[config.mk]
export PLATFORM = asap7
export DESIGN_NAME = id_decode_stage
export DESIGN_NICKNAME = d
export VERILOG_FILES = /design/src/rtl/id_decode_stage_pkg.sv /design/src/rtl/id_decode_core.sv /design/src/rtl/id_decode_stage.sv
export SDC_FILE = /design/constraint.sdc
export NUM_CORES = 1
export LEC_CHECK = 0
export BUFFER_PORTS_ARGS = -buffer_cell BUFx2_ASAP7_75t_R
export CORE_MARGIN = 1
export CORE_UTILIZATION = 35
export CORNER = BC
export CTS_CLUSTER_SIZE = 14
export DETAILED_ROUTE_END_ITERATION = 6
export PLACE_DENSITY = 0.61
export SYNTH_ARGS = -nofsm -noshare
export SYNTH_HDL_FRONTEND = slang
export SYNTH_SLANG_ARGS = --single-unit
[constraint.sdc]
# times in ps, capacitances in fF
create_clock -name clk -period 1250 [get_ports clk]
set_clock_uncertainty 5 [all_clocks]
set_input_delay 250 -clock clk [delete_from_list [all_inputs] [get_ports clk]]
set_output_delay 250 -clock clk [all_outputs]
set_load 5 [all_outputs]
[src/rtl/id_decode_stage_pkg.sv]
// Shared encodings for the ID stage: opcodes, funct codes, ALU ops, operand
// sources, memory ops and writeback sources.
package id_decode_stage_pkg;

    localparam int ALU_SRC_A_W = 2;
    localparam int ALU_SRC_B_W = 1;
    localparam int MEM_OP_W    = 4;
    localparam int DEST_SRC_W  = 2;
    localparam int ALU_ENC_W   = 4;

    localparam logic [6:0] OPCODE_OP     = 7'h33;
    localparam logic [6:0] OPCODE_OP_IMM = 7'h13;
    localparam logic [6:0] OPCODE_LOAD   = 7'h03;
    localparam logic [6:0] OPCODE_STORE  = 7'h23;
    localparam logic [6:0] OPCODE_LUI    = 7'h37;
    localparam logic [6:0] OPCODE_AUIPC  = 7'h17;

    localparam logic [2:0] FUNCT3_LB  = 3'd0;
    localparam logic [2:0] FUNCT3_LH  = 3'd1;
    localparam logic [2:0] FUNCT3_LW  = 3'd2;
    localparam logic [2:0] FUNCT3_LBU = 3'd4;
    localparam logic [2:0] FUNCT3_LHU = 3'd5;
    localparam logic [2:0] FUNCT3_SB  = 3'd0;
    localparam logic [2:0] FUNCT3_SH  = 3'd1;
    localparam logic [2:0] FUNCT3_SW  = 3'd2;

    localparam logic [2:0] FUNCT3_ADD_SUB = 3'd0;
    localparam logic [2:0] FUNCT3_SLL     = 3'd1;
    localparam logic [2:0] FUNCT3_SLT     = 3'd2;
    localparam logic [2:0] FUNCT3_SLTU    = 3'd3;
    localparam logic [2:0] FUNCT3_XOR     = 3'd4;
    localparam logic [2:0] FUNCT3_SRL_SRA = 3'd5;
    localparam logic [2:0] FUNCT3_OR      = 3'd6;
    localparam logic [2:0] FUNCT3_AND     = 3'd7;

    localparam logic [6:0] FUNCT7_NORMAL = 7'h00;
    localparam logic [6:0] FUNCT7_ALT    = 7'h20;

    typedef enum logic [ALU_ENC_W-1:0] {
        ALU_ADD  = 4'd0,
        ALU_SUB  = 4'd1,
        ALU_SLL  = 4'd2,
        ALU_SLT  = 4'd3,
        ALU_SLTU = 4'd4,
        ALU_XOR  = 4'd5,
        ALU_SRL  = 4'd6,
        ALU_SRA  = 4'd7,
        ALU_OR   = 4'd8,
        ALU_AND  = 4'd9
    } alu_op_e;

    typedef enum logic [ALU_SRC_A_W-1:0] {
        ALU_SRC_A_XPR  = 2'd0,
        ALU_SRC_A_PC   = 2'd1,
        ALU_SRC_A_ZERO = 2'd2
    } alu_src_a_e;

    typedef enum logic [ALU_SRC_B_W-1:0] {
        ALU_SRC_B_XPR = 1'b0,
        ALU_SRC_B_IMM = 1'b1
    } alu_src_b_e;

    typedef enum logic [MEM_OP_W-1:0] {
        MEM_OP_NOP      = 4'd0,
        MEM_OP_RD_BYTE  = 4'd1,
        MEM_OP_RD_HALF  = 4'd2,
        MEM_OP_RD_WORD  = 4'd3,
        MEM_OP_RD_BYTEU = 4'd4,
        MEM_OP_RD_HALFU = 4'd5,
        MEM_OP_WR_BYTE  = 4'd6,
        MEM_OP_WR_HALF  = 4'd7,
        MEM_OP_WR_WORD  = 4'd8
    } mem_op_e;

    typedef enum logic [DEST_SRC_W-1:0] {
        DEST_SRC_NONE = 2'd0,
        DEST_SRC_ALU  = 2'd1,
        DEST_SRC_MEM  = 2'd2
    } dest_src_e;

    // Base ALU op for a funct3 when funct7 is the normal encoding.
    function automatic alu_op_e alu_from_funct3(input logic [2:0] funct3);
        case (funct3)
            FUNCT3_ADD_SUB: return ALU_ADD;
            FUNCT3_SLL:     return ALU_SLL;
            FUNCT3_SLT:     return ALU_SLT;
            FUNCT3_SLTU:    return ALU_SLTU;
            FUNCT3_XOR:     return ALU_XOR;
            FUNCT3_SRL_SRA: return ALU_SRL;
            FUNCT3_OR:      return ALU_OR;
            default:        return ALU_AND;
        endcase
    endfunction

    function automatic logic [31:0] imm_u(input logic [31:0] instr);
        return {instr[31:12], 12'b0};
    endfunction

endpackage

[src/rtl/id_decode_core.sv]
// Purely combinational instruction decoder: maps one 32-bit instruction to the
// decoded control bundle and flags encodings it does not recognise.
module id_decode_core
    import id_decode_stage_pkg::*;
#(
    parameter int WORD_W     = 32,
    parameter int REG_ADDR_W = 5
) (
    input  logic [31:0]           instr,
    output alu_op_e               alu_op,
    output logic [WORD_W-1:0]     imm,
    output alu_src_a_e            alu_a_src,
    output alu_src_b_e            alu_b_src,
    output mem_op_e               mem_op,
    output dest_src_e             dest_src,
    output logic [REG_ADDR_W-1:0] rd,
    output logic                  illegal
);

    logic [6:0] opcode;
    logic [2:0] funct3;
    logic [6:0] funct7;

    assign opcode = instr[6:0];
    assign funct3 = instr[14:12];
    assign funct7 = instr[31:25];

    always_comb begin
        // NOTE: every output gets a default before the case so no path leaves
        // a value unassigned, which would otherwise infer a latch.
        alu_op    = ALU_ADD;
        imm       = '0;
        alu_a_src = ALU_SRC_A_XPR;
        alu_b_src = ALU_SRC_B_XPR;
        mem_op    = MEM_OP_NOP;
        dest_src  = DEST_SRC_NONE;
        rd        = REG_ADDR_W'(instr[11:7]);
        illegal   = 1'b0;

        case (opcode)
            OPCODE_OP: begin
                dest_src = DEST_SRC_ALU;
                alu_op   = alu_from_funct3(funct3);
                if (funct7 == FUNCT7_ALT && funct3 == FUNCT3_ADD_SUB) begin
                    alu_op = ALU_SUB;
                end else if (funct7 == FUNCT7_ALT && funct3 == FUNCT3_SRL_SRA) begin
                    alu_op = ALU_SRA;
                end else if (funct7 != FUNCT7_NORMAL) begin
                    illegal = 1'b1;
                end
            end
            OPCODE_OP_IMM: begin
                alu_b_src = ALU_SRC_B_IMM;
                dest_src  = DEST_SRC_ALU;
                alu_op    = alu_from_funct3(funct3);
                imm       = WORD_W'($signed(instr[31:20]));
                if (funct3 == FUNCT3_SLL) begin
                    imm     = WORD_W'(instr[24:20]);
                    illegal = (funct7 != FUNCT7_NORMAL);
                end else if (funct3 == FUNCT3_SRL_SRA) begin
                    imm = WORD_W'(instr[24:20]);
                    if (funct7 == FUNCT7_ALT) begin
                        alu_op = ALU_SRA;
                    end else if (funct7 != FUNCT7_NORMAL) begin
                        illegal = 1'b1;
                    end
                end
            end
            OPCODE_LOAD: begin
                alu_b_src = ALU_SRC_B_IMM;
                dest_src  = DEST_SRC_MEM;
                imm       = WORD_W'($signed(instr[31:20]));
                case (funct3)
                    FUNCT3_LB:  mem_op = MEM_OP_RD_BYTE;
                    FUNCT3_LH:  mem_op = MEM_OP_RD_HALF;
                    FUNCT3_LW:  mem_op = MEM_OP_RD_WORD;
                    FUNCT3_LBU: mem_op = MEM_OP_RD_BYTEU;
                    FUNCT3_LHU: mem_op = MEM_OP_RD_HALFU;
                    default:    illegal = 1'b1;
                endcase
            end
            OPCODE_STORE: begin
                alu_b_src = ALU_SRC_B_IMM;
                rd        = '0;
                imm       = WORD_W'($signed({instr[31:25], instr[11:7]}));
                case (funct3)
                    FUNCT3_SB: mem_op = MEM_OP_WR_BYTE;
                    FUNCT3_SH: mem_op = MEM_OP_WR_HALF;
                    FUNCT3_SW: mem_op = MEM_OP_WR_WORD;
                    default:   illegal = 1'b1;
                endcase
            end
            OPCODE_LUI, OPCODE_AUIPC: begin
                alu_a_src = (opcode == OPCODE_LUI) ? ALU_SRC_A_ZERO : ALU_SRC_A_PC;
                alu_b_src = ALU_SRC_B_IMM;
                dest_src  = DEST_SRC_ALU;
                imm       = WORD_W'($signed(imm_u(instr)));
            end
            default: illegal = 1'b1;
        endcase

        // An unrecognised encoding must not cause any architectural side effect.
        if (illegal) begin
            alu_op    = ALU_ADD;
            imm       = '0;
            alu_a_src = ALU_SRC_A_XPR;
            alu_b_src = ALU_SRC_B_XPR;
            mem_op    = MEM_OP_NOP;
            dest_src  = DEST_SRC_NONE;
            rd        = '0;
        end
    end

endmodule

[src/rtl/id_decode_stage.sv]
// Registered ID stage between IF and EX: decodes at accept time and holds up to
// two decoded entries (main + skid) behind a valid/ready handshake with flush.
module id_decode_stage
    import id_decode_stage_pkg::*;
#(
    parameter int INSTR_W    = 32,
    parameter int WORD_W     = 32,
    parameter int ALU_OP_W   = 4,
    parameter int PC_W       = 32,
    parameter int REG_ADDR_W = 5
) (
    input  logic                   clk,
    input  logic                   rst,
    input  logic                   flush,
    input  logic                   in_valid,
    output logic                   in_ready,
    input  logic [INSTR_W-1:0]     in_instr,
    input  logic [PC_W-1:0]        in_pc,
    output logic                   out_valid,
    input  logic                   out_ready,
    output logic [ALU_OP_W-1:0]    out_alu_op,
    output logic [WORD_W-1:0]      out_imm,
    output logic [ALU_SRC_A_W-1:0] out_alu_a_src,
    output logic [ALU_SRC_B_W-1:0] out_alu_b_src,
    output logic [MEM_OP_W-1:0]    out_mem_op,
    output logic [DEST_SRC_W-1:0]  out_dest_src,
    output logic [REG_ADDR_W-1:0]  out_rd,
    output logic [PC_W-1:0]        out_pc,
    output logic                   out_illegal
);

    typedef enum logic [1:0] {
        ST_EMPTY = 2'd0,
        ST_ONE   = 2'd1,
        ST_TWO   = 2'd2
    } state_e;

    typedef struct packed {
        logic                  illegal;
        alu_op_e               alu_op;
        logic [WORD_W-1:0]     imm;
        alu_src_a_e            alu_a_src;
        alu_src_b_e            alu_b_src;
        mem_op_e               mem_op;
        dest_src_e             dest_src;
        logic [REG_ADDR_W-1:0] rd;
        logic [PC_W-1:0]       pc;
    } entry_t;

    alu_op_e               dec_alu_op;
    logic [WORD_W-1:0]     dec_imm;
    alu_src_a_e            dec_alu_a_src;
    alu_src_b_e            dec_alu_b_src;
    mem_op_e               dec_mem_op;
    dest_src_e             dec_dest_src;
    logic [REG_ADDR_W-1:0] dec_rd;
    logic                  dec_illegal;
    entry_t                dec;

    state_e state;
    entry_t main_q;
    entry_t skid_q;
    logic   accept;
    logic   retire;

    id_decode_core #(
        .WORD_W     (WORD_W),
        .REG_ADDR_W (REG_ADDR_W)
    ) u_core (
        .instr     (in_instr[31:0]),
        .alu_op    (dec_alu_op),
        .imm       (dec_imm),
        .alu_a_src (dec_alu_a_src),
        .alu_b_src (dec_alu_b_src),
        .mem_op    (dec_mem_op),
        .dest_src  (dec_dest_src),
        .rd        (dec_rd),
        .illegal   (dec_illegal)
    );

    assign dec = '{
        illegal:   dec_illegal,
        alu_op:    dec_alu_op,
        imm:       dec_imm,
        alu_a_src: dec_alu_a_src,
        alu_b_src: dec_alu_b_src,
        mem_op:    dec_mem_op,
        dest_src:  dec_dest_src,
        rd:        dec_rd,
        pc:        in_pc
    };

    assign accept = in_valid & in_ready;
    assign retire = out_valid & out_ready;

    // in_ready and out_valid are registered alongside the state so both ports
    // see flop outputs only.
    always_ff @(posedge clk or posedge rst) begin
        // NOTE: sequential state uses non-blocking assignments so every flop
        // samples the pre-edge values regardless of statement order.
        if (rst) begin
            // NOTE: the two entry registers are reset as well because their
            // contents drive the data outputs directly and must read 0/NOP.
            state     <= ST_EMPTY;
            in_ready  <= 1'b1;
            out_valid <= 1'b0;
            main_q    <= '0;
            skid_q    <= '0;
        end else if (flush) begin
            state     <= ST_EMPTY;
            in_ready  <= 1'b1;
            out_valid <= 1'b0;
        end else begin
            case (state)
                ST_EMPTY: begin
                    if (accept) begin
                        main_q    <= dec;
                        state     <= ST_ONE;
                        out_valid <= 1'b1;
                    end
                end
                ST_ONE: begin
                    if (accept && retire) begin
                        main_q <= dec;
                    end else if (accept) begin
                        skid_q   <= dec;
                        state    <= ST_TWO;
                        in_ready <= 1'b0;
                    end else if (retire) begin
                        state     <= ST_EMPTY;
                        out_valid <= 1'b0;
                    end
                end
                ST_TWO: begin
                    if (retire) begin
                        main_q   <= skid_q;
                        state    <= ST_ONE;
                        in_ready <= 1'b1;
                    end
                end
                default: begin
                    state     <= ST_EMPTY;
                    in_ready  <= 1'b1;
                    out_valid <= 1'b0;
                end
            endcase
        end
    end

    assign out_alu_op    = ALU_OP_W'(main_q.alu_op);
    assign out_imm       = main_q.imm;
    assign out_alu_a_src = main_q.alu_a_src;
    assign out_alu_b_src = main_q.alu_b_src;
    assign out_mem_op    = main_q.mem_op;
    assign out_dest_src  = main_q.dest_src;
    assign out_rd        = main_q.rd;
    assign out_pc        = main_q.pc;
    assign out_illegal   = main_q.illegal;

endmodule

==> results of run 1 <==
## final timing paths
path                       slack, ps          end  depth (start not counted)       start
max                              705   out_pc[23]                          7    in_valid
min reg2reg                       33   skid_q[44]                          1  skid_q[44]
max in group asynchronous        902    skid_q[3]                          3         rst
min                               33   skid_q[44]                          1  skid_q[44]
min in group asynchronous        195  out_imm[16]                          2         rst
max reg2reg                      835   out_pc[23]                          6    state[1]
## worst max-delay path, cell delays in order
cell and delay (ps):
BUFx2 13, INVx1 6, OR3x1 25, OR3x1 77, NAND2x2 135, OA211x2 37, AO21x1 12
## cells in the mapped netlist, drive strengths merged (2+ instances only)
cell type  instances  area, um^2
DFFASRHQN        170        64.4
OAI21              9        1.05
OR2                6       0.525
OA211             66        7.70
OR5                2       0.233
AND5               3       0.350
OA21              41        4.18
AO221             10        1.46
AND4              13        1.33
AO21             128        11.2
OA22               7        1.02
AOI211             2       0.350
NOR2               6       0.525
AND3              47        4.11
AND2              23        2.07
AO32              12        1.40
INV              141        6.20
OR3               46        4.02
AOI21             11        1.28
AOI22              4       0.583
NAND2             77        6.74
BUF               72        5.95
OR4                6       0.627
XNOR2              2       0.321
## cell type report
class	count	area, um^2
Tie cell	170	7.44
Tap cell	140	4.08
Clock inverter	9	0.773
Clock buffer	21	4.08
Timing Repair Buffer	157	11.6
Inverter	141	6.23
Sequential cell	170	64.4
Fill cell	1931	211
Multi-Input combinational cell	525	51.7
## kinds of logic (layout without fill, tap and decap cells)
family          Yosys count  count (layout)  synth area share (%)
compound gates          292             292                  23.8
simple gates            230             230                  16.1
buf+inv                 213             328                  9.47
flops                   170             170                  50.2
xor+xnor                  3               3                 0.375
other cells               1             170                0.0341
## power groups by stage
stage / clock network [mW] / registers (mW) / logic (mW)
2_1_floorplan: 0 / 0.302 / 0.215
3_5_place_dp: 0 / 0.304 / 0.282
3_3_place_gp: 0 / 0.303 / 0.280
6_report: 0.177 / 0.299 / 0.280
5_1_grt: 0.185 / 0.303 / 0.293
4_1_cts: 0.180 / 0.300 / 0.283
## metrics by stage
| step | power (mW) | instance area [um^2] | hold slack (ps) |
|---|---|---|---|
| floorplan | 0.518 | 136 | 31.2 |
| global placement | 0.584 | 145 | 32.1 |
| detailed placement | 0.586 | 145 | 32.5 |
| CTS | 0.763 | 150 | 32.7 |
| global route | 0.780 | 150 | 33.5 |
| finish | 0.756 | 150 | 32.5 |
## cells in the final DEF, fill, tap and decap left out, drive strengths merged
master / netlist / routed
BUF: 72 / 178
OR5: 2 / 2
AO221: 10 / 10
AND4: 13 / 13
OR3: 46 / 46
OR2: 6 / 6
OR4: 6 / 6
OA211: 66 / 66
AND3: 47 / 47
TIEHI: 1 / 170
AND2: 23 / 23
AO21: 128 / 128
NAND3: 1 / 1
OA21: 41 / 41
OAI21: 9 / 9
NAND2: 77 / 77
OAI22: 1 / 1
AO22: 1 / 1
XOR2: 1 / 1
AOI21: 11 / 11
AOI22: 4 / 4
OA22: 7 / 7
AO32: 12 / 12
DFFASRHQN: 170 / 170
AND5: 3 / 3
INV: 141 / 150
AOI211: 2 / 2
XNOR2: 2 / 2
NOR2: 6 / 6
## flip-flops by register name, indices dropped and copies added, names as in the netlist
name and count:
out_imm 32, out_dest_src 2, skid_q 83, out_rd 5
out_illegal 1, out_alu_b_src 1, out_alu_op 4, in_ready 1
state 2, out_valid 1, out_pc 32, out_mem_op 4
out_alu_a_src 2
## routing by layer
layer  up-vias  GRT usage [%]  routed length [um]
M4         115           2.44                 266
M3         600           16.0                1490
M6           0              0                   0
M7           -              0                   0
M2        5510           19.4                1220
M1        3462              -                   -
M5           0           2.65                 113
==> impl_metrics.toml, run 1 <==
[status]
status = "finished clean"

[die]
ios = 154
initial_core_util_pct = 35.5
die_w_um = 21.1
dieArea_um2 = 447
die_y_um = 21.1
row_count = 70
coreArea_um2 = 361

[global_routing]
grt_pass1_wl_mm = 4.71
grtUsageTotal_pct = 8.25
grt_start_max_net_pins = 116
grt_pass1_vias = 8550
overflow = 0

[final_layout]
layout.nets = 1251
syn_to_final_growth_pct = 17.2
fin_cells = 1333
drive_gt1_share_pct = 28.4
antenna_cells = 0
final_core_util_pct = 41.6

[clock_tree]
cts_hold_buf = 0
cts_resized = 0
clkSinkCount = 170
cts_buffers = 17
cts.path.max_buffers = 2
clk_latency_ps = 65
cts.clk_slew.worst_paths_ps = 13
cts_max_level = 4
cts_setup_buffers = 0
tritoncts = "done"
clock-root-buffer = "BUFx4"

[sta]
hold_violations = 0
fmax_mhz = 1840
rsz0062_at_grt = "false"
relSlewSlack_pct = 21.6
tns_ps = 0
worst_pin_slew_ps = 251
final-setup-viol-count = 0
min_period_over_period_pct = 43.6
min_period_ps = 545
finalMaxSlewViolations = 0
setup_slack_ps = 705

[placed_design]
portBuffers = 153
pre_cts_ws_ps = 652
dp_cells = 1303
gp_congestion = 0.556
dp_hpwl_mm = 1.95

[drt]
first_pass_iters = 4
drtIter0Drc = 239
drc = 0
wirelength_mm = 3.09
viasPerCell = 7.27
wl_per_cell_um = 2.32
antenna_left = 0
vias = 9687

[setup_path]
arrival_ps = 585
endpoint_kind = "flip-flop"
worstPathMaxFanout = 83
required_ps = 1290
critPathLaunchType = "input pin"
crit_type = "in2reg"

[synthesis]
syn_avg_cell_area_um2 = 0.141
synth_warnings = 1
synth_area_um2 = 128
synth.distinct_cells = 36
async_reset_ff_share_pct = 100
syn_inst = 909
ys_ff_latch = 170
ys.flop_type = "DFFASRHQNx1"
synth-seq-area-share_pct = 50.2

[pwr]
p_int_mw = 0.478
leakage_nw = 71.2
p_switching_mw = 0.278
irDropWorstVdd_mv = 1.30
power_frac_seq_pct = 39.6
p_per_area_nw_per_um2 = 5030
p_sw_share_pct = 36.7
pwr-share-clk_pct = 23.4
p_comb_share_pct = 37.0

[min_path]
min_path_type = "reg2reg"

[job]
maxCapViolCount = 0
Power figures use the tool's default switching activity.
==> run 2, diff against run 1 <==
Settings changed: ABC_AREA set to 1.
Clock period 1250 ps to 570 ps, I/O delays scaled along.
==> impl_metrics.toml, run 2 <==
[synthesis]
synth_warnings = 1
ys.flop_type = "DFFASRHQNx1"
post-synth-top-area-cell = "DFFASRHQNx1"
synth-seq-area-share_pct = 46.1
synth-xor-area-share_pct = 0
synth.distinct_cells = 35
synthTopCellsByArea = "DFFASRHQNx1 (46%), AO21x1 (8.5%), NAND2x1 (8.4%)"
ys_ff_latch = 170
synth.most_common_cell = "DFFASRHQNx1"
synth_comb_area_leader = "compound AO/OA/AOI/OAI gates"
syn_avg_cell_area_um2 = 0.140
synthTopCellsByCount = "DFFASRHQNx1 (170), AO21x1 (136), NAND2x1 (134)"
async_reset_ff_share_pct = 100
synth_top_area_share_pct = 46.1
synth_fa_ha_area_share_pct = 0
synth_area_um2 = 140
synthSimpleGateAreaFrac_pct = 18.6
syn_inst = 1001
synth_compound_area_share_pct = 26.4

[drt]
drtIter0Drc = 233
viasPerCell = 6.75
drc = 0
vias = 9739
routedLengthm2_mm = 1.26
wl_per_cell_um = 2.13
antenna_left = 0
wirelength_mm = 3.08
dr_wl_m3_mm = 1.42
m4_length_um = 254
first_pass_iters = 2

[sta]
relSlewSlack_pct = -8.84
min_period_over_period_pct = 68.0
hold_violations = 0
hold-worst-slack_ps = 33.3
final-setup-viol-count = 0
finalMaxSlewViolations = 27
fmax_mhz = 2580
worst_pin_slew_ps = 348
tns_ps = 0
min_period_ps = 388
rsz0062_at_grt = "false"

[final_layout]
largest_register = "skid_q"
layout.nets = 1352
drive_gt1_share_pct = 24.3
fin_cells = 1442
antenna_cells = 0
largest_reg_flops = 83
most-common-layout-cells = "DFFASRHQNx1 (170), TIEHIx1 (170), BUFx2 (156)"
syn_to_final_growth_pct = 16.3
nFillCells = 1992

[placed_design]
dp_cells = 1410
dp_hpwl_mm = 2.05
portBuffers = 153
gp_congestion = 0.548

[global_routing]
overflow = 0
grtUsageTotal_pct = 7.88
grt_pass1_wl_mm = 4.81
grt_pass1_vias = 8898
grt_start_max_net_pins = 129

[pwr]
p_switching_mw = 0.814
p_comb_share_pct = 44.0
p_per_area_nw_per_um2 = 13400
leakage_nw = 82.0
p_int_mw = 1.36
p_sw_share_pct = 37.4
power_frac_seq_pct = 36.7
finalPower_mw = 2.18
irDropWorstVdd_mv = 2.66
pwr-share-clk_pct = 19.3

[clock_tree]
clkSinkCount = 170
cts_hold_buf = 0
cts_max_level = 4
cts_setup_buffers = 0
clock-root-buffer = "BUFx4"
cts.clk_slew.worst_paths_ps = 13
cts.path.max_buffers = 2
cts_resized = 0
cts_buffers = 17
clk_latency_ps = 65
tritoncts = "done"

[setup_path]
crit_chain = "INVx1 > NOR2x1 > AND3x2 > AND2x4 > INVx2 > AND2x2 > AOI21x1"
crit_type = "reg2reg"
critPathSlowestCell = "INVx2"
cpPeakStageDelay_ps = 80
worstPathMaxFanout = 62
endpoint_kind = "flip-flop"
arrival_ps = 431
critPathLaunchType = "flip-flop"
required_ps = 613

[min_path]
min_path_type = "reg2reg"

[job]
maxCapViolCount = 0

[die]
ios = 154
coreArea_um2 = 393
row_count = 73
die_y_um = 22.0
dieArea_um2 = 484
initial_core_util_pct = 35.6
die_w_um = 22.0

[status]
status = "finished with violations"
violations = "slew limit"
==> run 2: cell count changes after synthesis, sizes merged, moves of 34 or more <==
cell,change
NAND2,+60
OA21,-34
OR3,-45
NOR2,+70
AOI21,+77
OAI21,+48
==> run 2: worst paths after layout <==
kind,start,end,slack (ps),cells after the start
max in group asynchronous,rst,out_alu_op[1],358,3
min in group asynchronous,rst,out_imm[19],64,2
setup reg to reg,state[1],skid_q[79],182,7
setup / recovery,state[1],skid_q[79],182,7
hold reg to reg,skid_q[39],skid_q[39],33,1
hold / removal,skid_q[39],skid_q[39],33,1
==> run 2: metal layers <==
layer  vias up  GRT usage, %  part of all wire (%)
M1        3639             -                     -
M2        5522          18.8                    41
M3         462          14.6                    46
M4         116          2.44                   8.3
M5           0          3.01                   4.6
M6           0             0                     0
M7           -             0                     0
==> run 2: stage by stage <==
stage / utilization (%) / cell area, um^2 / worst slack [ps]
finish: 41.4 / 163 / 182
global route: 41.4 / 163 / 191
CTS: 41.4 / 163 / 229
detailed placement: 40.0 / 157 / 172
global placement: 40.0 / 157 / 175
floorplan: - / 147 / 10.1
==> run 2: final cells by class <==
type	instances	area, um^2	area share (%)
clock inverters	4	0.292	0.179
repair buffers	161	12.1	7.47
tie cells	170	7.44	4.57
flip-flops and latches	170	64.4	39.6
multi-input cells	636	63.2	38.8
inverters	127	5.79	3.56
well taps	146	4.26	2.62
clock buffers	28	5.16	3.17
==> run 2: critical path, delay by kind of cell (launching register included) <==
family | cells | cell delay, ps
AOI/OAI and AO/OA | 1 | 10
DFF | 1 | 56
buffers and inverters | 2 | 99
and+or+nand+nor | 4 | 130
==> run 2: cells by family after synthesis <==
logic type	Yosys count
AND/OR/NAND/NOR	286
other	1
flip-flops	170
AO/OA/AOI/OAI	350
buffers and inverters	194
==> run 2: power by group through the flow <==
stage / Combinational (mW) / Clock [mW] / Sequential, mW
floorplan: 0.777 / 0 / 0.802
global placement: 0.937 / 0 / 0.809
detailed placement: 0.943 / 0 / 0.808
CTS: 0.946 / 0.428 / 0.800
global route: 0.997 / 0.442 / 0.810
finish: 0.958 / 0.421 / 0.799
==> run 3, diff against run 2 <==
Settings changed: PLACE_DENSITY 0.61 to 0.63.
Clock period 570 ps to 340 ps, I/O delays scaled along.
==> impl_metrics.toml, run 3 (synthesis results as in run 2) <==
[final_layout]
multi_input_area_um2 = 63.2
final_core_util_pct = 41.7
syn_to_final_growth_pct = 17.0
nFillCells = 2020
largest_reg_flops = 83
drive_gt1_share_pct = 25.1
register_area_um2 = 64.4
antenna_cells = 0
most-common-layout-cells = "DFFASRHQNx1 (170), TIEHIx1 (170), BUFx2 (153)"
fin_cells = 1455
layout.nets = 1365
largest_register = "skid_q"

[clock_tree]
cts_max_level = 4
clk_latency_ps = 66
cts_setup_buffers = 0
clkSinkCount = 170
cts.clk_slew.worst_paths_ps = 14
tritoncts = "done"
cts_resized = 0
clock-root-buffer = "BUFx4"
cts.path.max_buffers = 2
cts_hold_buf = 0
cts_buffers = 17

[die]
dieArea_um2 = 484
die_w_um = 22.0
die_y_um = 22.0
initial_core_util_pct = 35.6
row_count = 73
coreArea_um2 = 393
ios = 154

[placed_design]
dp_cells = 1423
dp_hpwl_mm = 2.20
gp_congestion = 0.556
pre_cts_ws_ps = 51.3
portBuffers = 153

[job]
maxCapViolCount = 0

[global_routing]
overflow = 0
grt_pass1_wl_mm = 4.88
grt_start_max_net_pins = 70
grtUsageTotal_pct = 8.00
grt_pass1_vias = 9162

[drt]
antenna_left = 0
viasPerCell = 6.82
wirelength_mm = 3.15
vias = 9923
drtIter0Drc = 242
drc = 0
wl_per_cell_um = 2.17
first_pass_iters = 4

[sta]
min_period_ps = 276
tns_ps = 0
min_period_over_period_pct = 81.3
final-setup-viol-count = 0
setup_slack_ps = 63.5
fmax_mhz = 3620
hold-worst-slack_ps = 10.7
hold_violations = 0
relSlewSlack_pct = 40.8
worst_pin_slew_ps = 190
rsz0062_at_grt = "false"
finalMaxSlewViolations = 0

[setup_path]
critPathLaunchType = "flip-flop"
crit_type = "reg2reg"
required_ps = 393
endpoint_kind = "flip-flop"
arrival_ps = 330
worstPathMaxFanout = 51

[status]
status = "finished clean"

[pwr]
irDropWorstVdd_mv = 5.70
leakage_nw = 83.1
p_per_area_nw_per_um2 = 21800

[min_path]
min_path_type = "in2reg"
[run 3: cell count changes in the layout (fill, tap and decap cells not counted), moves of 2 or more]
cell    before  now
BUFx12       3    1
BUFx2      156  153
BUFx3        3   13
BUFx6f       5    8
BUFx8        5    2
INVx4        1    5
INVx5        0    3
[run 3: worst paths after layout]
path / start / endpoint / slack (ps) / depth (start not counted)
worst max-delay path: state[1] / skid_q[0] / 64 / 7
worst min-delay path: in_pc[31] / skid_q[31] / 11 / 2
worst max register to register: state[1] / skid_q[0] / 64 / 7
worst min register to register: skid_q[39] / skid_q[39] / 33 / 1
max in group asynchronous: rst / out_pc[19] / 225 / 3
min in group asynchronous: rst / out_imm[19] / 13 / 2
[run 3: critical path, cell delays in order, from the launching register on]
cell and delay [ps]:
DFFASRHQNx1 55, INVx1 20, NOR2x1 15, AND3x2 29
AND2x4 26, BUFx3 43, NOR2x1 18, AO21x1 20
[run 3: through the flow]
stage	total power [mW]	instance area (um^2)
6_report	3.57	164
3_3_place_gp	2.92	159
5_1_grt	3.70	164
2_1_floorplan	2.64	147
4_1_cts	3.59	164
3_5_place_dp	2.93	159
[run 3: where the power goes]
part	switching [mW]	internal (mW)	leakage [nW]
registers	0.177	1.16	19.1
logic	0.910	0.661	59.5
clock network	0.314	0.346	4.54
total	1.40	2.17	83.1
[run 3: metal layers]
metal / up-vias / GRT usage, % / routed length (um)
M4: 120 / 2.15 / 227
M6: 0 / 0 / 0
M2: 5677 / 18.5 / 1260
M1: 3665 / - / -
M5: 0 / 3.01 / 127
M7: - / 0 / 0
M3: 461 / 15.7 / 1540
[run 3: area by class of cell]
class	count	share of cell area, %
tie	170	4.54
sequential	170	39.4
clock buffer	20	2.41
tap	146	2.60
clock inverter	12	0.775
inverter	127	3.53
timing repair buffer	174	8.22
multi-input combinational	636	38.6
